This design was run with modified .lib files in place of the original ASAP7 PDK's. Gate delays, capacitances and power were changed (see the excerpt below), so these are not the results of the original ASAP7. The PDK's .lef, .gds and wire RC files are unchanged.

[config.mk]
export PLATFORM = asap7
export DESIGN_NAME = wrr_arbiter
export DESIGN_NICKNAME = d
export VERILOG_FILES = /design/src/rtl/wrr_arbiter.sv
export SDC_FILE = /design/constraint.sdc
export NUM_CORES = 1
export LEC_CHECK = 0
export BC_NLDM_LIB_FILES = /design/modified/asap7sc7p5t_AO_RVT_FF_nldm_211120.lib /design/modified/asap7sc7p5t_INVBUF_RVT_FF_nldm_220122.lib /design/modified/asap7sc7p5t_OA_RVT_FF_nldm_211120.lib /design/modified/asap7sc7p5t_SIMPLE_RVT_FF_nldm_211120.lib /design/modified/asap7sc7p5t_SEQ_RVT_FF_nldm_220123.lib
export BUFFER_PORTS_ARGS = -buffer_cell BUFx2_ASAP7_75t_R
export CORE_AREA = 1 1 6.9 7.1
export CORNER = BC
export DETAILED_ROUTE_END_ITERATION = 12
export DIE_AREA = 0 0 7.9 8.1
export GPL_TIMING_DRIVEN = 0
export PLACE_DENSITY = 0.72
export SYNTH_ARGS = -nofsm -noshare
export SYNTH_HDL_FRONTEND = slang
export SYNTH_SLANG_ARGS = --single-unit
export TNS_END_PERCENT = 1
[constraint.sdc]
# times in ps, capacitances in fF
create_clock -name clk -period 500 [get_ports clk]
set_input_delay 25 -clock clk [delete_from_list [all_inputs] [get_ports clk]]
set_output_delay 25 -clock clk [all_outputs]
set_load 1 [all_outputs]
[src/rtl/wrr_arbiter.sv]
// Weighted round-robin arbiter: a winner keeps the grant for max(weight,1) acked beats.
// Zero-cycle grant from registered rotation/lock state; ack_i advances the state.
module wrr_arbiter #(
  parameter int NUM_REQ = 4,
  parameter int CNT_W   = 4,
  parameter int IDX_W   = $clog2(NUM_REQ)
) (
  input  logic                     clk,
  input  logic                     reset,
  input  logic [NUM_REQ-1:0]       req_i,
  input  logic [NUM_REQ*CNT_W-1:0] weight_i,
  input  logic                     ack_i,
  output logic [NUM_REQ-1:0]       gnt_o,
  output logic                     gnt_vld_o,
  output logic [IDX_W-1:0]         gnt_idx_o,
  output logic                     locked_o
);

  logic [IDX_W-1:0] last_q, last_d;
  logic [IDX_W-1:0] owner_q, owner_d;
  logic [CNT_W-1:0] cnt_q, cnt_d;
  logic             lock_q, lock_d;

  logic [CNT_W-1:0] w_arr [NUM_REQ];
  logic             locked_mode;
  logic [IDX_W-1:0] base;
  logic             win_found;
  logic [IDX_W-1:0] win_idx;
  logic [CNT_W-1:0] win_w;
  int               cand;

  for (genvar g = 0; g < NUM_REQ; g++) begin : g_wt
    assign w_arr[g] = weight_i[g*CNT_W +: CNT_W];
  end

  assign locked_mode = lock_q && req_i[owner_q];

  // An abandoning owner searches from its own index so it never regrants ahead of others.
  always_comb begin
    base      = lock_q ? owner_q : last_q;
    win_found = 1'b0;
    win_idx   = '0;
    cand      = 0;
    for (int k = 1; k <= NUM_REQ; k++) begin
      cand = int'(base) + k;
      if (cand >= NUM_REQ) cand = cand - NUM_REQ;
      if (!win_found && req_i[IDX_W'(cand)]) begin
        win_found = 1'b1;
        win_idx   = IDX_W'(cand);
      end
    end
  end

  assign win_w = (w_arr[win_idx] == '0) ? CNT_W'(1) : w_arr[win_idx];

  always_comb begin
    last_d  = last_q;
    owner_d = owner_q;
    cnt_d   = cnt_q;
    lock_d  = lock_q;
    if (locked_mode) begin
      if (ack_i) begin
        if (cnt_q == CNT_W'(1)) begin
          lock_d = 1'b0;
          cnt_d  = '0;
          last_d = owner_q;
        end else begin
          cnt_d = cnt_q - CNT_W'(1);
        end
      end
    end else begin
      if (lock_q) begin
        lock_d = 1'b0;
        cnt_d  = '0;
        last_d = owner_q;
      end
      if (win_found && ack_i) begin
        if (win_w == CNT_W'(1)) begin
          last_d = win_idx;
          lock_d = 1'b0;
        end else begin
          owner_d = win_idx;
          cnt_d   = win_w - CNT_W'(1);
          lock_d  = 1'b1;
        end
      end
    end
  end

  always_ff @(posedge clk) begin
    if (reset) begin
      last_q  <= IDX_W'(NUM_REQ - 1);
      owner_q <= '0;
      cnt_q   <= '0;
      lock_q  <= 1'b0;
    end else begin
      last_q  <= last_d;
      owner_q <= owner_d;
      cnt_q   <= cnt_d;
      lock_q  <= lock_d;
    end
  end

  always_comb begin
    gnt_vld_o = !reset && (locked_mode || win_found);
    locked_o  = !reset && locked_mode;
    gnt_idx_o = '0;
    if (!reset) begin
      if (locked_mode)    gnt_idx_o = owner_q;
      else if (win_found) gnt_idx_o = win_idx;
    end
    gnt_o = gnt_vld_o ? (NUM_REQ'(1) << gnt_idx_o) : '0;
  end

endmodule

[asap7_excerpts/config.mk]
# From asap7/config.mk (excerpt)
# The design's config.mk overrides what is set with ?=.
export DONT_USE_CELLS          = *x1p*_ASAP7* *xp*_ASAP7*
export DONT_USE_CELLS          += SDF* ICG*
export IO_PLACER_H             ?= M4
export IO_PLACER_V             ?= M5
export PLACE_DENSITY ?= 0.60
export MIN_ROUTING_LAYER       ?= M2
export MIN_CLK_ROUTING_LAYER   ?= M4
export MAX_ROUTING_LAYER       ?= M7
[asap7_excerpts/tech.lef]
# From asap7/lef/asap7_tech_1x_201209.lef (excerpt)
LAYER M1
  TYPE ROUTING ;
  DIRECTION VERTICAL ;
  PITCH 0.036 ;
  WIDTH 0.018 ;
END M1
LAYER M2
  TYPE ROUTING ;
  DIRECTION HORIZONTAL ;
  WIDTH 0.018 ;
  PITCH 0.045 0.036 ;
END M2
LAYER M3
  TYPE ROUTING ;
  DIRECTION VERTICAL ;
  PITCH 0.036 ;
  WIDTH 0.018 ;
END M3
LAYER M4
  TYPE ROUTING ;
  DIRECTION HORIZONTAL ;
  PITCH 0.048 ;
  WIDTH 0.024 ;
END M4
LAYER M5
  TYPE ROUTING ;
  DIRECTION VERTICAL ;
  PITCH 0.048 ;
  WIDTH 0.024 ;
END M5
LAYER M6
  TYPE ROUTING ;
  DIRECTION HORIZONTAL ;
  PITCH 0.064 ;
  WIDTH 0.032 ;
END M6
LAYER M7
  TYPE ROUTING ;
  DIRECTION VERTICAL ;
  PITCH 0.064 ;
  WIDTH 0.032 ;
  TYPE ROUTING ;
  DIRECTION VERTICAL ;
END M7
# From asap7/lef/asap7sc7p5t_28_R_1x_220121a.lef (excerpt)
SITE asap7sc7p5t
  CLASS CORE ;
  SIZE 0.054 BY 0.270 ;
END asap7sc7p5t
[asap7_excerpts/setRC.tcl]
# From asap7/setRC.tcl (excerpt)
# Resistance in kohm and capacitance in fF, per um of wire. Final timing uses extracted values instead.
set_layer_rc -layer M2 -resistance 4.62311E-02 -capacitance 1.84542E-01
set_layer_rc -layer M3 -resistance 3.63251E-02 -capacitance 1.53955E-01
set_layer_rc -layer M4 -resistance 2.03083E-02 -capacitance 1.89434E-01
set_layer_rc -layer M5 -resistance 1.93005E-02 -capacitance 1.71593E-01
set_layer_rc -layer M6 -resistance 1.18619E-02 -capacitance 1.76146E-01
set_layer_rc -layer M7 -resistance 1.25311E-02 -capacitance 1.47030E-01
set_wire_rc -signal -resistance 3.23151E-02 -capacitance 1.73323E-01
set_wire_rc -clock -resistance 5.13971E-02 -capacitance 1.44549E-01
[asap7_excerpts/modified/cells.lib]
/* modified .lib: these are not the original PDK's values */
/* Excerpt of the modified library that the flow read. Cells: for some kinds of gate, the type with
   the most total area after synthesis of run 1. It also covers part of the worst setup path after
   synthesis of run 1. Delay tables are given for some arcs of that path, cut to the rows and
   columns near its slews and loads. Of an arc's conditions, only those that set its delay on the
   path are kept. Further tables are examples, with their first few index points only. Units and
   nominal conditions, the same in each file, are given once. Everything else is left out. */
/* /design/modified/asap7sc7p5t_AO_RVT_FF_nldm_211120.lib (modified) */
library (asap7sc7p5t_AO_RVT_FF_nldm_211120) {
  delay_model : table_lookup;
  capacitive_load_unit (1,ff);
  leakage_power_unit : "1pW";
  time_unit : "1ps";
  voltage_unit : "1V";
  nom_voltage : 0.77;
  lu_table_template (delay_template_7x7_x1) {
    variable_1 : input_net_transition;
    variable_2 : total_output_net_capacitance;
  }
  cell (AO221x2_ASAP7_75t_R) {
    area : 0.16038;
    leakage_power () {
      value : 78.8888;
    }
    pin (Y) {
      direction : output;
      function : "(A1 * A2) + (B1 * B2) + (C)";
    }
    pin (A1) {
      direction : input;
      capacitance : 0.37724;
    }
    pin (A2) {
      direction : input;
      capacitance : 0.352389;
    }
    pin (B1) {
      direction : input;
      capacitance : 0.410853;
    }
    pin (B2) {
      direction : input;
      capacitance : 0.386734;
    }
    pin (C) {
      direction : input;
      capacitance : 0.384479;
    }
  }
  cell (AO222x2_ASAP7_75t_R) {
    area : 0.17496;
    pin (Y) {
      direction : output;
      function : "(A1 * A2) + (B1 * B2) + (C1 * C2)";
      timing () {
        related_pin : "A2";
        timing_sense : positive_unate;
        timing_type : combinational;
        when : "(A1 * B1 * !B2 * C1 * !C2)";
        cell_fall (delay_template_7x7_x1) {
          index_1 ("20, 40");
          index_2 ("1.44, 2.88");
          values ( \
            "59.4675, 64.9279", \
            "65.2851, 70.7722" \
          );
        }
      }
    }
    pin (A1) {
      direction : input;
      capacitance : 0.440646;
    }
    pin (A2) {
      direction : input;
      capacitance : 0.41607;
    }
    pin (B1) {
      direction : input;
      capacitance : 0.437885;
    }
    pin (B2) {
      direction : input;
      capacitance : 0.404468;
    }
    pin (C1) {
      direction : input;
      capacitance : 0.469701;
    }
    pin (C2) {
      direction : input;
      capacitance : 0.438734;
    }
  }
}
/* /design/modified/asap7sc7p5t_INVBUF_RVT_FF_nldm_220122.lib (modified) */
library (asap7sc7p5t_INVBUF_RVT_FF_nldm_211120) {
  lu_table_template (delay_template_7x7_x1) {
    variable_1 : input_net_transition;
    variable_2 : total_output_net_capacitance;
  }
  cell (BUFx6f_ASAP7_75t_R) {
    area : 0.1458;
    leakage_power () {
      value : 273.977;
    }
    pin (Y) {
      direction : output;
      function : "A";
      timing () {
        related_pin : "A";
        timing_sense : positive_unate;
        timing_type : combinational;
        cell_fall (delay_template_7x7_x1) {
          index_1 ("5, 10, 20, 40");
          index_2 ("5.76, 11.52, 23.04");
          values ( \
            "12.7613, 15.3924, 20.0598", \
            "14.3847, 17.0352, 21.6932", \
            "17.3613, 19.9632, 24.6186", \
            "21.6864, 24.409, 29.1648" \
          );
        }
      }
    }
    pin (A) {
      direction : input;
      capacitance : 1.22651;
    }
  }
  cell (INVx1_ASAP7_75t_R) {
    area : 0.04374;
    leakage_power () {
      value : 27.7238;
    }
    pin (Y) {
      direction : output;
      function : "!A";
      timing () {
        related_pin : "A";
        timing_sense : negative_unate;
        timing_type : combinational;
        cell_rise (delay_template_7x7_x1) {
          index_1 ("20, 40, 80");
          index_2 ("0.72, 1.44, 2.88");
          values ( \
            "13.4638, 17.9096, 24.9152", \
            "17.953, 23.8486, 33.2331", \
            "24.1302, 32.2248, 44.7346" \
          );
        }
      }
    }
    pin (A) {
      direction : input;
      capacitance : 0.546973;
    }
  }
}
/* /design/modified/asap7sc7p5t_OA_RVT_FF_nldm_211120.lib (modified) */
library (asap7sc7p5t_OA_RVT_FF_nldm_211120) {
  lu_table_template (delay_template_7x7_x1) {
    variable_1 : input_net_transition;
    variable_2 : total_output_net_capacitance;
  }
  cell (OA211x2_ASAP7_75t_R) {
    area : 0.11664;
    leakage_power () {
      value : 63.7246;
    }
    pin (Y) {
      direction : output;
      function : "(A1 * B * C) + (A2 * B * C)";
    }
    pin (A1) {
      direction : input;
      capacitance : 0.432933;
    }
    pin (A2) {
      direction : input;
      capacitance : 0.456335;
    }
    pin (B) {
      direction : input;
      capacitance : 0.349614;
    }
    pin (C) {
      direction : input;
      capacitance : 0.357809;
    }
  }
  cell (OA21x2_ASAP7_75t_R) {
    area : 0.10206;
    pin (Y) {
      direction : output;
      function : "(A1 * B) + (A2 * B)";
      timing () {
        related_pin : "A1";
        timing_sense : positive_unate;
        timing_type : combinational;
        cell_rise (delay_template_7x7_x1) {
          index_1 ("20, 40");
          index_2 ("1.44, 2.88");
          values ( \
            "33.7371, 37.9833", \
            "40.698, 45.0505" \
          );
        }
      }
    }
    pin (A1) {
      direction : input;
      capacitance : 0.494686;
    }
    pin (A2) {
      direction : input;
      capacitance : 0.518792;
    }
    pin (B) {
      direction : input;
      capacitance : 0.509057;
    }
  }
}
/* /design/modified/asap7sc7p5t_SIMPLE_RVT_FF_nldm_211120.lib (modified) */
library (asap7sc7p5t_SIMPLE_RVT_FF_nldm_250407) {
  lu_table_template (delay_template_7x7) {
    variable_1 : input_net_transition;
    variable_2 : total_output_net_capacitance;
  }
  power_lut_template (power_template_7x7) {
    variable_1 : input_transition_time;
    variable_2 : total_output_net_capacitance;
  }
  cell (AND3x1_ASAP7_75t_R) {
    area : 0.08748;
    cell_leakage_power : 34.8204;
    leakage_power () {
      value : 34.8204;
    }
    pin (Y) {
      direction : output;
      function : "(A * B * C)";
      timing () {
        related_pin : "A";
        timing_sense : positive_unate;
        timing_type : combinational;
        cell_rise (delay_template_7x7) {
          index_1 ("5, 10");
          index_2 ("0.72, 1.44");
          values ( \
            "15.2327, 17.7084", \
            "16.4471, 18.909" \
          );
        }
      }
      internal_power () {
        related_pin : "C";
        rise_power (power_template_7x7) {
          index_1 ("5, 10");
          index_2 ("0.72, 1.44, 2.88");
          values ( \
            "0.499732, 0.513303, 0.52968", \
            "0.484997, 0.498422, 0.514849" \
          );
        }
      }
    }
    pin (A) {
      direction : input;
      capacitance : 0.444259;
    }
    pin (B) {
      direction : input;
      capacitance : 0.416464;
    }
    pin (C) {
      direction : input;
      capacitance : 0.438884;
    }
  }
  cell (NAND2x1_ASAP7_75t_R) {
    area : 0.08748;
    cell_leakage_power : 65.7205;
    leakage_power () {
      value : 65.7205;
    }
    pin (Y) {
      direction : output;
      function : "(!A) + (!B)";
      timing () {
        related_pin : "A";
        timing_sense : negative_unate;
        timing_type : combinational;
        cell_rise (delay_template_7x7) {
          index_1 ("5, 10, 20");
          index_2 ("0.72, 1.44");
          values ( \
            "12.4855, 15.7091", \
            "15.1243, 18.3672", \
            "19.7938, 23.6523" \
          );
        }
      }
      internal_power () {
        related_pin : "B";
        rise_power (power_template_7x7) {
          index_1 ("5, 10");
          index_2 ("0.72, 1.44, 2.88");
          values ( \
            "0.271942, 0.29732, 0.320541", \
            "0.248027, 0.270045, 0.295656" \
          );
        }
      }
    }
    pin (A) {
      direction : input;
      capacitance : 1.06819;
    }
    pin (B) {
      direction : input;
      capacitance : 1.06974;
    }
  }
  cell (NOR2x1_ASAP7_75t_R) {
    area : 0.08748;
    cell_leakage_power : 31.6523;
    leakage_power () {
      value : 31.6523;
    }
    pin (Y) {
      direction : output;
      function : "(!A * !B)";
      timing () {
        related_pin : "A";
        timing_sense : negative_unate;
        timing_type : combinational;
        cell_rise (delay_template_7x7) {
          index_1 ("5, 10");
          index_2 ("0.72, 1.44");
          values ( \
            "9.74749, 12.4614", \
            "11.4984, 14.2988" \
          );
        }
      }
    }
    pin (A) {
      direction : input;
      capacitance : 0.860658;
    }
    pin (B) {
      direction : input;
      capacitance : 0.87231;
    }
  }
  cell (OR3x2_ASAP7_75t_R) {
    area : 0.10206;
    cell_leakage_power : 118.214;
    leakage_power () {
      value : 118.214;
    }
    pin (Y) {
      direction : output;
      function : "(A) + (B) + (C)";
      timing () {
        related_pin : "B";
        timing_sense : positive_unate;
        timing_type : combinational;
        cell_fall (delay_template_7x7) {
          index_1 ("5, 10, 20, 40");
          index_2 ("1.44, 2.88");
          values ( \
            "37.0486, 41.5814", \
            "38.6958, 43.2221", \
            "42.1752, 46.6893", \
            "48.6343, 53.236" \
          );
        }
      }
    }
    pin (A) {
      direction : input;
      capacitance : 0.608751;
    }
    pin (B) {
      direction : input;
      capacitance : 0.570215;
    }
    pin (C) {
      direction : input;
      capacitance : 0.598369;
    }
  }
  cell (XNOR2x2_ASAP7_75t_R) {
    area : 0.16038;
    cell_leakage_power : 154.365;
    leakage_power () {
      value : 154.365;
    }
    pin (Y) {
      direction : output;
      function : "(A * B) + (!A * !B)";
      timing () {
        related_pin : "A";
        timing_sense : non_unate;
        timing_type : combinational;
        cell_rise (delay_template_7x7) {
          index_1 ("5, 10");
          index_2 ("1.44, 2.88, 5.76");
          values ( \
            "20.5279, 22.7727, 26.8028", \
            "21.6718, 23.9219, 27.9479" \
          );
        }
      }
    }
    pin (A) {
      direction : input;
      capacitance : 1.04977;
    }
    pin (B) {
      direction : input;
      capacitance : 0.98391;
    }
  }
}
/* /design/modified/asap7sc7p5t_SEQ_RVT_FF_nldm_220123.lib (modified) */
library (asap7sc7p5t_SEQ_RVT_FF_nldm_220123) {
  lu_table_template (delay_template_7x7) {
    variable_1 : input_net_transition;
    variable_2 : total_output_net_capacitance;
  }
  power_lut_template (passive_power_template_7x1) {
    variable_1 : input_transition_time;
  }
  cell (DFFHQNx1_ASAP7_75t_R) {
    area : 0.2916;
    leakage_power () {
      value : 94.9397;
    }
    pin (QN) {
      direction : output;
      function : "IQN";
      timing () {
        related_pin : "CLK";
        timing_sense : non_unate;
        timing_type : rising_edge;
        cell_fall (delay_template_7x7) {
          index_1 ("5, 10");
          index_2 ("2.88, 5.76");
          values ( \
            "67.3361, 81.6893", \
            "69.8139, 84.1655" \
          );
        }
      }
    }
    pin (CLK) {
      direction : input;
      capacitance : 0.51679;
      internal_power () {
        when : "(!D * !QN)";
        fall_power (passive_power_template_7x1) {
          index_1 ("5, 10, 20");
          values ( \
            "0.963518, 0.955741, 0.948819" \
          );
        }
      }
    }
    pin (D) {
      direction : input;
      capacitance : 0.615136;
    }
    ff (IQN,IQNN) {
      clocked_on : "CLK";
      next_state : "!D";
    }
  }
}
The following results are with the modified .lib, not the original.
* Word level (Yosys, flattened, before mapping)
Cells that the tools add are included.
** Cells by class
- Add/subtract/negate cells :: 10
- Magnitude comparators :: 10
- Equal/unequal tests :: 4
- Shift-type cells :: 1
- Multiplexer cells :: 51
- Bitwise operators :: 3
- Reduce and logical (&&, ||, !) cells :: 15
** Operators by type and width (number)
- $mux W4 :: 10
- $mux W2 :: 17
- $mux W1 :: 18
- $lt A2 B4 Y1 const B :: 4
- $ge A3 B3 Y1 const B :: 4
- $bmux W1 S2 :: 5
- $bmux W4 S2 :: 1
- $eq A4 B1 Y1 const B :: 2
- $sub A2 B1 Y2 const B :: 4
- $sub A4 B1 Y4 const B :: 2
- $logic_and A1 B1 Y1 :: 7
- $add A2 B2 Y3 const B :: 2
- $add A2 B3 Y4 const B :: 1
- $ge A4 B3 Y1 const B :: 1
- $logic_not A1 Y1 :: 4
- $logic_not A4 Y1 :: 1
- $shl A1 B2 Y4 const A :: 1
- $add A2 B1 Y3 const B :: 1
- $lt A2 B3 Y1 const B :: 1
- $not A2 Y3 :: 1
- $reduce_and A3 Y1 :: 1
- $ne A2 B1 Y1 const B :: 1
- $ne A2 B2 Y1 const B :: 1
- $not A1 Y1 :: 2
- 2 further kinds :: 2
** Storage, ports and cells
- Register bits :: 9
- Bits of input ports :: 23
- Output and inout bits :: 8
- Logic and storage cells :: 98

* Logic depth before layout (Yosys ltp)
Gate-level depths: netlist of run 1.
- Depth in word-level cells :: 27
- Mapped depth :: 13
- Gate-level depth less buffers :: 9

* Worst setup path after synthesis of run 1
Ideal clock, no wire load.
- Kind :: reg2reg
- Start point :: register owner_q[1]
- End point :: register last_q[0]
- Library setup time :: 18.5 ps
- Arrival :: 446.3 ps
- Data required time :: 481.5 ps
- Slack :: 35.2 ps
- Cell stages (with the launch flop) :: 12
- Clock period less this slack :: 464.8 ps
- Cells stage by stage :: DFFHQNx1 -> INVx1 -> OA21x2 -> BUFx3 -> AOI221x1 -> AO211x2 -> AO221x1 -> AO222x2 -> BUFx6f -> OR3x1 -> OA211x2 -> OR3x2
** On the way
- Word-level cells in the longest chain between the ends :: 27
- Elaborated cells on any way between the ends :: 60
- Classes of those cells :: add/sub (8); order compare (4); eq/ne (3); mux (34); bitwise (1); reduce/logical (10)
** RTL lines
- from (decl) :: line 20 : logic [IDX_W-1:0] owner_q, owner_d;
- from (signal assigned) :: line 98 : owner_q <= owner_d;
- $mux W2 :: line 40 : base = lock_q ? owner_q : last_q;
- $add A2 B1 Y3 :: line 45 : cand = int'(base) + k;
- $ge A3 B3 Y1 / $sub A2 B1 Y2 (equally long branches) :: line 46 : if (cand >= NUM_REQ) cand = cand - NUM_REQ;
- $mux W2 :: line 46
- $bmux W1 S2 :: line 47 : if (!win_found && req_i[IDX_W'(cand)]) begin
- $mux W1 (implied by the code) (2 in a row) :: line 47
- $mux W1 :: line 47
- $logic_not A1 Y1 :: line 47
- [9 not listed]
- $bmux W4 S2 :: line 54 : assign win_w = (w_arr[win_idx] == '0) ? CNT_W'(1) : w_arr[win_idx];
- $mux W4 (implied by the code) (2 in a row) :: line 54
- $logic_not A4 Y1 :: line 54
- $mux W4 :: line 54
- $eq A4 B1 Y1 :: line 78 : if (win_w == CNT_W'(1)) begin
- $mux W2 :: line 78
- $mux W2 :: line 77 : if (win_found && ack_i) begin
- $mux W2 :: line 61 : if (locked_mode) begin
- to (signal assigned) :: line 92 : last_q <= IDX_W'(NUM_REQ - 1);
- to (signal assigned) :: line 97 : last_q <= last_d;
- to (decl) :: line 19 : logic [IDX_W-1:0] last_q, last_d;
Parallel ways exist; a longest one is shown, timed or not. The select of a mux whose other input is x is not followed.
A chain may end at the register's enable or synchronous reset.

* Worst setup path in the final report of run 1
Same ends and word-level chain as after synthesis.

* Cells and area after synthesis of run 1, for the excerpt's cell types
** Cells by type
- DFFHQNx1 :: number 9, total area 2.624 µm²
- NAND2x1 :: number 16, total area 1.400 µm²
- AND3x1 :: number 12, total area 1.050 µm²
- OA211x2 :: number 9, total area 1.050 µm²
- AO221x2 :: number 5, total area 0.802 µm²
- OA21x2 :: number 7, total area 0.714 µm²
- NOR2x1 :: number 8, total area 0.700 µm²
- XNOR2x2 :: number 4, total area 0.642 µm²
- BUFx6f :: number 4, total area 0.583 µm²
- INVx1 :: number 13, total area 0.569 µm²
- OR3x2 :: number 2, total area 0.204 µm²
- AO222x2 :: number 1, total area 0.175 µm²
- other types (24) :: number 54, total area 6.269 µm²
- total :: number 144, total area 16.782 µm²

* Slew, load and delay along the worst setup path after synthesis of run 1
Ideal clock, no wire load.
** Launch
- Kind :: reg2reg
- Launch clock arrival :: 0.0 ps
** Arc by arc
- DFFHQNx1 :: arc CLK->QN, edges rise->fall, input transition 0.0 ps, fanout 5, load 3.66 fF, arc delay 68.8 ps
- INVx1 :: arc A->Y, edges fall->rise, input transition 46.0 ps, fanout 2, load 0.85 fF, arc delay 20.0 ps
- OA21x2 :: arc A1->Y, edges rise->rise, input transition 24.1 ps, fanout 1, load 0.64 fF, arc delay 32.8 ps
- BUFx3 :: arc A->Y, edges rise->rise, input transition 11.3 ps, fanout 7, load 4.54 fF, arc delay 16.1 ps
- AOI221x1 :: arc B1->Y, edges rise->fall, input transition 11.9 ps, fanout 2, load 1.44 fF, arc delay 26.6 ps
- AO211x2 :: arc C->Y, edges fall->fall, input transition 51.9 ps, fanout 6, load 2.58 fF, arc delay 48.0 ps
- AO221x1 :: arc C->Y, edges fall->fall, input transition 20.2 ps, fanout 2, load 1.49 fF, arc delay 47.2 ps
- AO222x2 :: arc A2->Y, edges fall->fall, input transition 22.4 ps, fanout 1, load 1.22 fF, arc delay 59.3 ps
- BUFx6f :: arc A->Y, edges fall->fall, input transition 18.7 ps, fanout 6, load 5.95 fF, arc delay 17.1 ps
- OR3x1 :: arc C->Y, edges fall->fall, input transition 8.4 ps, fanout 1, load 0.34 fF, arc delay 29.5 ps
- OA211x2 :: arc B->Y, edges fall->fall, input transition 10.7 ps, fanout 1, load 0.57 fF, arc delay 43.1 ps
- OR3x2 :: arc B->Y, edges fall->fall, input transition 15.2 ps, fanout 1, load 0.61 fF, arc delay 37.9 ps
** End of the path
- Arrival :: 446.3 ps
- Data required time :: 481.5 ps
- Slack :: 35.2 ps

The following results are with the modified .lib, not the original.
==> results of run 1 <==
cells by family after synthesis:
| family | count (synthesis) |
|---|---|
| AND/OR/NAND/NOR | 60 |
| AO/OA/AOI/OAI | 47 |
| buffers and inverters | 24 |
| flip-flops | 9 |
| XOR/XNOR | 4 |
cells in the mapped netlist (2+ instances only):
cell / count / share of area
AO221x1: 4 / 0.035
OR3x2: 2 / 0.012
OR3x1: 2 / 0.010
NOR2x1: 8 / 0.042
NAND2x1: 16 / 0.083
AND2x2: 11 / 0.057
OA211x2: 9 / 0.063
BUFx3: 2 / 0.010
XNOR2x2: 4 / 0.038
AO221x2: 5 / 0.048
BUFx2: 4 / 0.017
AOI21x1: 3 / 0.021
AO21x1: 8 / 0.042
AND3x1: 12 / 0.063
INVx1: 13 / 0.034
OAI21x1: 2 / 0.014
OA21x2: 7 / 0.043
AO211x2: 2 / 0.028
DFFHQNx1: 9 / 0.16
OR4x1: 2 / 0.012
BUFx6f: 4 / 0.035
how the worst max path moves through the flow:
stage                     from         to  slack (ps)
CTS                 owner_q[1]  last_q[0]          23
global route        owner_q[1]   cnt_q[1]           9
global placement    owner_q[1]  last_q[0]          19
floorplan           owner_q[1]  last_q[0]          35
detailed placement  owner_q[1]  last_q[0]          13
finish              owner_q[1]  last_q[0]          23
registers in the layout, summed over array words and instances (netlist names):
| name | cells |
|---|---|
| lock_q | 1 |
| last_q | 2 |
| cnt_q | 4 |
| owner_q | 2 |
per-layer routing:
metal,wire [microns],global-route usage,share of wire,vias up
M6,0,0,0,0
M7,0,0,0,-
M2,122,0.139,0.36,737
M4,35,0.0229,0.10,4
M3,174,0.154,0.51,70
M5,7,0.0204,0.021,0
M1,-,-,-,585
critical path: cells and delay by family (launching register included):
kind                   cells  cell delay [ps]
DFF                        1               79
AOI/OAI and AO/OA          6              267
and+or+nand+nor            2               68
buffers and inverters      3               59
report_power, final:
part	total (mW)	internal (mW)	switching (mW)
Clock	0.0234	0.0136	0.00983
Combinational	0.249	0.160	0.0894
Sequential	0.0711	0.0612	0.00988
Total	0.344	0.235	0.109
final cells by class:
cell class                 instances  area share
timing repair buffer              29       0.103
clock buffer                       4      0.0142
buffer                            10      0.0513
inverter                          14      0.0313
sequential                         9       0.128
multi-input combinational        111       0.609
tap                               44      0.0627
==> impl_metrics.yaml, run 1 <==
setup_path:
  r2r_cells: 11
  cp_slowest_cell: "DFFHQNx1"
  crit_path_start_kind: "flip-flop"
  cp.required_ps: 525
  r2r_slack_ps: 23
  crit_arrival_ps: 502
  worstSetupPathType: "reg2reg"
  timing.rr.start: "owner_q[1]"
  critPathCaptureType: "flip-flop"
  crit_fanout: 7
  cp_slowest_stage_delay_ps: 79
  crit_path_cell_trace: "INVx1 > OA21x2 > BUFx3 > AOI221x1 > AO211x2 > AO221x1 > AO222x2 > BUFx6f > OR3x1 > OA211x2 > OR3x2"
  crit-reg2reg-capture: "last_q[0]"
worst_hold_path:
  hold_path.startpoint: "reset"
  hp-class: "in2reg"
  hold_end: "cnt_q[0]"
  worstHoldPathCells: 2
clock_tree:
  clock_latency_ps: 27
  clock_path_buffers: 2
  cts_buffers: 3
  clkTransAtPathRegs_ps: 14
  cts_tree: "built"
  cts_setup_buffers: 0
  cts_num_sinks: 9
  cts_resized: 0
  cts_root_buffer: "BUFx2"
  cts_hold_buf: 0
  h-tree-depth: 1
placed_design:
  dp.cells: 217
  finalWeightedCongestion: 0.493
  io_buffers: 29
  hpwl_microns: 291
  post-place-ws_ps: 13.0
  postPlaceCellArea_sq_um: 20.2
final_layout:
  postLayoutCoreUtil: 0.591
  diodes: 0
  multiInputGateArea_sq_um: 12.5
  fill_cells: 209
  area_growth_pct: 22.0
  instances_no_fill: 221
  register_area_sq_um: 2.62
  fin_area_sq_um: 20.5
  drive_gt1_frac: 0.520
  final_cell_mix: "BUFx2, NAND2x1, INVx1, AND3x1, AND2x2"
  final_nets: 201
  layout_commonest_cell: "BUFx2"
floorplanning:
  ioPinCount: 31
  initial_core_util: 0.484
  core_area_sq_um: 34.6
  dieArea_sq_um: 64.0
  die_h_microns: 8.10
  rows: 22
  fp.dieW_microns: 7.90
sta:
  worst_pin_slew_ps: 73.4
  fin_crit_sh: 0.954
  setup_viol: 0
  postLayoutSetupSlackWorst_ps: 23.0
  whs_ps: 2.46
  finalSetupTns_ps: 0
  finalHoldViolations: 0
  max_freq_ghz: 2.10
  rsz0062_at_grt: "no"
  drv_slew: 0
  fin_crit_ps: 477
  slew_headroom: 0.771
  finalClockSkew_ps: 1.64
pwr:
  p_total_mw: 0.344
  p_leak_nw: 10.1
  peakVddDrop_mv: 8.55
  power_density_nw_per_um2: 16800
synth:
  ys_ff_latch: 9
  synth_area_per_cell_sq_um: 0.117
  ys_seq_area_frac: 0.156
  synth_area_sq_um: 16.8
  synthAdderAreaFrac: 0
  synth_nets: 167
  async_flop_share: 0
  dominantRegCellSynth: "DFFHQNx1"
  synth-xor-area-share: 0.0382
  yosysUniqueCellTypes: 36
  synthSimpleGateAreaFrac: 0.342
  synth_warnings: 1
  synthCells: 144
  synth-compound-area-share: 0.362
  synth_comb_area_leader: "compound AO/OA/AOI/OAI gates"
detailed_routing:
  wl_per_cell_microns: 1.53
  avgViaCountPerCell: 6.32
  drt-total-wl_microns: 338
  initialDrtViolationCount: 21
  ant_nets: 0
  num_vias: 1396
  drc: 0
  firstDrtPassIters: 2
grt:
  track_usage: 0.0696
  grt_pass1_vias: 1344
  overflow: 0
  grt_pass1_wl_microns: 579
  grt_max_degree: 11
outcome:
  status: "complete, no violations"
run:
  maxCapViolations: 0
(Power assumes the default switching activity.)
==> run 2, diff against run 1 <==
CORE_AREA = 1 1 7.6 6.5   (was 1 1 6.9 7.1)
DIE_AREA = 0 0 8.6 7.5   (was 0 0 7.9 8.1)
RECOVER_POWER = 25   (was default)
The following results are with the modified .lib, not the original.
==> run 2 against run 1 <==
Net effect: final cell count is 1.8% lower; sequential cell count did not move; non-clock buffer count unchanged; highest routed layer unchanged; critical path type unchanged; power fell by 0.23%; first-iteration DRC count up 76%; sequential power barely moved; combinational power is essentially flat; wire length is 3.8% lower; register-to-register slack improved by 4 ps.
==> impl_metrics.yaml, run 2 (synthesis results as in run 1) <==
final_layout:
  largest_reg_flops: 4
  drive_gt1_frac: 0.520
  final_cell_mix: "BUFx2, NAND2x1, INVx1, AND3x1, AND2x2"
  area_growth_pct: 21.3
  diodes: 0
  fin_area_sq_um: 20.4
  layout_commonest_cell: "BUFx2"
  final_nets: 201
  largest_register: "cnt_q"
  reg_top3: "cnt_q (4), last_q (2), owner_q (2)"
clock_tree:
  cts_tree: "built"
  cts_resized: 0
  cts_setup_buffers: 0
  clock_latency_ps: 28
  clkTransAtPathRegs_ps: 13
  cts_root_buffer: "BUFx2"
  cts_num_sinks: 9
  cts_buffers: 3
  clock_path_buffers: 2
  cts_hold_buf: 0
  h-tree-depth: 1
placed_design:
  finalWeightedCongestion: 0.489
  postPlaceCellArea_sq_um: 20.1
  io_buffers: 29
  hpwl_microns: 274
floorplanning:
  dieArea_sq_um: 64.5
  rows: 20
  die_h_microns: 7.50
  initial_core_util: 0.476
  core_area_sq_um: 35.3
  fp.dieW_microns: 8.60
  ioPinCount: 31
setup_path:
  crit_fanout: 7
  critPathCaptureType: "flip-flop"
  worstSetupPathType: "reg2reg"
  critPathTopFamily: "compound AO/OA/AOI/OAI gates"
  cp_slowest_cell: "DFFHQNx1"
  crit_path_cell_trace: "INVx1 > OA21x2 > BUFx3 > AOI221x1 > AO211x2 > AO221x1 > AO222x2 > BUFx6f > OR3x1 > OA211x2 > OR3x2"
  critPathBufInv: 3
  cp.required_ps: 526
  crit_arrival_ps: 499
  cp_slowest_stage_delay_ps: 77
  crit_path_start_kind: "flip-flop"
pwr:
  p_comb_frac: 0.724
  power_frac_seq: 0.207
  swShare: 0.316
  intPower_mw: 0.235
  peakVddDrop_mv: 3.54
  clkPwrFrac: 0.068
  p_leak_nw: 10.1
  power_density_nw_per_um2: 16900
  switching_power_mw: 0.108
sta:
  fin_crit_ps: 473
  finalSetupTns_ps: 0
  finalHoldViolations: 0
  max_freq_ghz: 2.11
  slew_headroom: 0.767
  setup_viol: 0
  fin_crit_sh: 0.946
  worst_pin_slew_ps: 74.7
  rsz0062_at_grt: "no"
  drv_slew: 0
  finalClockSkew_ps: 1.53
detailed_routing:
  initialDrtViolationCount: 37
  ant_nets: 0
  drt-total-wl_microns: 325
  num_vias: 1402
  avgViaCountPerCell: 6.46
  firstDrtPassIters: 4
  wl_per_cell_microns: 1.50
  drc: 0
grt:
  overflow: 0
  grt_pass1_vias: 1367
  grt_pass1_wl_microns: 573
  grt_max_degree: 11
  track_usage: 0.0661
outcome:
  status: "complete, no violations"
run:
  maxCapViolations: 0
worst_hold_path:
  hp-class: "in2reg"
[run 2: cell counts in the layout (fill, tap and decap cells not counted)]
No cell type changed its count.
[run 2: path summary, 6_finish.rpt]
path | from | endpoint | slack (ps) | cells past startpoint
setup / recovery | owner_q[1] | last_q[0] | 27 | 11
hold / removal | reset | lock_q | 2 | 2
hold reg to reg | cnt_q[0] | cnt_q[0] | 91 | 2
setup reg to reg | owner_q[1] | last_q[0] | 27 | 11
[run 2: final cells by class]
type	instances	area (sq um)
Sequential cell	9	2.62
Inverter	14	0.642
Timing Repair Buffer	29	2.11
Multi-Input combinational cell	111	12.5
Fill cell	209	14.9
Tap cell	40	1.17
Clock buffer	4	0.292
Buffer	10	1.05
[run 2: per-layer routing]
layer,track usage,vias to the layer above,routed length [microns],part of all wire
M7,0,-,0,0
M6,0,0,0,0
M5,0.0268,0,9,0.028
M4,0.0258,7,37,0.11
M3,0.124,72,146,0.45
M2,0.147,738,131,0.40
M1,-,585,-,-
[run 2: metrics by stage]
stage	setup slack, ps	total power, mW	hold WS, ps	instances	utilization
after floorplan	35.2	0.292	31.1	144	-
after global placement	17.8	0.319	34.1	213	0.569
after detailed placement	16.5	0.321	34.5	213	0.569
after CTS	27.9	0.344	1.88	217	0.577
after global routing	4.98	0.356	1.97	217	0.577
final	26.9	0.343	1.64	217	0.577
[run 2: power groups by stage]
stage,logic [mW],clock network [mW],registers (mW)
after CTS,0.249,0.0236,0.0712
after detailed placement,0.249,0,0.0724
after global routing,0.259,0.0244,0.0720
after global placement,0.247,0,0.0723
after floorplan,0.221,0,0.0712
final,0.249,0.0234,0.0712
==> run 3, diff against run 2 <==
BUFFER_PORTS_ARGS = default   (was -buffer_cell BUFx2_ASAP7_75t_R)
DONT_BUFFER_PORTS = 1   (was default)
PLACE_DENSITY = 0.63   (was 0.72)
The following results are with the modified .lib, not the original.
==> run 3 against run 2 <==
Net effect: hold slack got worse by 0.47 ps; setup slack got worse by 2.4 ps; clock-buffer cell count did not move; largest power group unchanged; wire length fell by 2.8%; final cell count fell by 13%; critical path type unchanged; cell area fell by 10%.
==> impl_metrics.yaml, run 3 (synthesis results as in run 1) <==
sta:
  finalSetupTns_ps: 0
  finalClockSkew_ps: 1.37
  finalHoldViolations: 0
  worst_pin_slew_ps: 73.8
  fin_crit_sh: 0.951
  drv_slew: 0
  rsz0062_at_grt: "no"
  max_freq_ghz: 2.10
  fin_crit_ps: 475
  setup_viol: 0
  slew_headroom: 0.769
placed_design:
  dp.cells: 184
  hpwl_microns: 269
  finalWeightedCongestion: 0.513
  io_buffers: 0
final_layout:
  area_growth_pct: 8.69
  drive_gt1_frac: 0.426
  instances_no_fill: 188
  postLayoutCoreUtil: 0.517
  reg_top3: "cnt_q (4), last_q (2), owner_q (2)"
  final_nets: 172
  layout_commonest_cell: "NAND2x1"
  final_cell_mix: "NAND2x1, INVx1, AND3x1, AND2x2"
  fill_cells: 203
  largest_reg_flops: 4
  largest_register: "cnt_q"
  diodes: 0
clock_tree:
  cts_root_buffer: "BUFx2"
  cts_tree: "built"
  clkTransAtPathRegs_ps: 13
  cts_num_sinks: 9
  cts_buffers: 3
  h-tree-depth: 1
  cts_hold_buf: 0
  cts_setup_buffers: 0
  clock_path_buffers: 2
  clock_latency_ps: 27
  cts_resized: 0
grt:
  grt_max_degree: 11
  grt_pass1_vias: 1216
  grtUsagem2: 0.129
  track_usage: 0.0614
  overflow: 0
  use_m3: 0.117
  grt_pass1_wl_microns: 525
  grt_most_used_layer: "M2"
  use_m4: 0.0333
run:
  maxCapViolations: 0
floorplanning:
  initial_core_util: 0.476
  ioPinCount: 31
  dieArea_sq_um: 64.5
  fp.dieW_microns: 8.60
  rows: 20
  die_h_microns: 7.50
  core_area_sq_um: 35.3
pwr:
  p_comb_frac: 0.714
  swShare: 0.319
  peakVddDrop_mv: 3.27
  power_frac_seq: 0.216
  clkPwrFrac: 0.070
  p_total_mw: 0.330
  switching_power_mw: 0.105
  power_density_nw_per_um2: 18100
  intPower_mw: 0.225
  p_leak_nw: 8.71
setup_path:
  cp_slowest_cell: "DFFHQNx1"
  critPathCaptureType: "flip-flop"
  crit_arrival_ps: 501
  worstSetupPathType: "reg2reg"
  crit_path_cell_trace: "INVx1 > OA21x2 > BUFx3 > AOI221x1 > AO211x2 > AO221x1 > AO222x2 > BUFx6f > OR3x1 > OA211x2 > OR3x2"
  cp_slowest_stage_delay_ps: 78
  crit_path_start_kind: "flip-flop"
  cp.required_ps: 526
  crit_fanout: 7
detailed_routing:
  drt-total-wl_microns: 316
  ant_nets: 0
  avgViaCountPerCell: 6.57
  wl_per_cell_microns: 1.68
  drc: 0
  num_vias: 1236
  firstDrtPassIters: 3
  initialDrtViolationCount: 53
outcome:
  status: "complete, no violations"
worst_hold_path:
  hp-class: "in2reg"
[run 3: final cells by class]
| type | count | area [sq um] | area share |
|---|---|---|---|
| buffer | 10 | 1.05 | 0.0576 |
| clock buffer | 4 | 0.292 | 0.0160 |
| inverter | 14 | 0.642 | 0.0352 |
| multi-input combinational | 111 | 12.5 | 0.683 |
| sequential | 9 | 2.62 | 0.144 |
| tap | 40 | 1.17 | 0.0639 |
[run 3: final timing paths]
kind,from,endpoint,slack (ps),depth (start not counted)
max,owner_q[1],last_q[0],25,11
min,reset,cnt_q[0],1,2
max reg2reg,owner_q[1],last_q[0],25,11
min reg2reg,cnt_q[0],cnt_q[0],88,2
[run 3: worst max-delay path, delay by kind of cell, from the launching register on]
kind,cells,cell delay [ps]
compound gates,6,268
flops,1,78
simple gates,2,69
buf+inv,3,57
[run 3: per-layer routing]
metal  wire, microns  share of wire  vias to the layer above
M1                 -              -                      527
M2               127           0.40                      633
M3               138           0.44                       67
M4                39           0.12                        9
M5                10          0.032                        0
M6                 0              0                        0
M7                 0              0                        -
[run 3: power by group through the flow]
stage                     clock, mW  combinational (mW)  sequential [mW]
after floorplan                   0               0.221           0.0712
after global placement            0               0.234           0.0726
after detailed placement          0               0.236           0.0726
after CTS                    0.0234               0.236           0.0713
after global routing         0.0243               0.245           0.0722
final                        0.0232               0.236           0.0713
[run 3: stage by stage]
stage	setup WS [ps]	hold slack, ps	instance area, sq um
5_1_grt	6.34	0.696	18.2
3_3_place_gp	17.2	33.4	17.9
6_report	24.5	1.18	18.2
3_5_place_dp	10.7	34.1	17.9
4_1_cts	22.1	1.51	18.2
2_1_floorplan	35.2	31.1	16.8
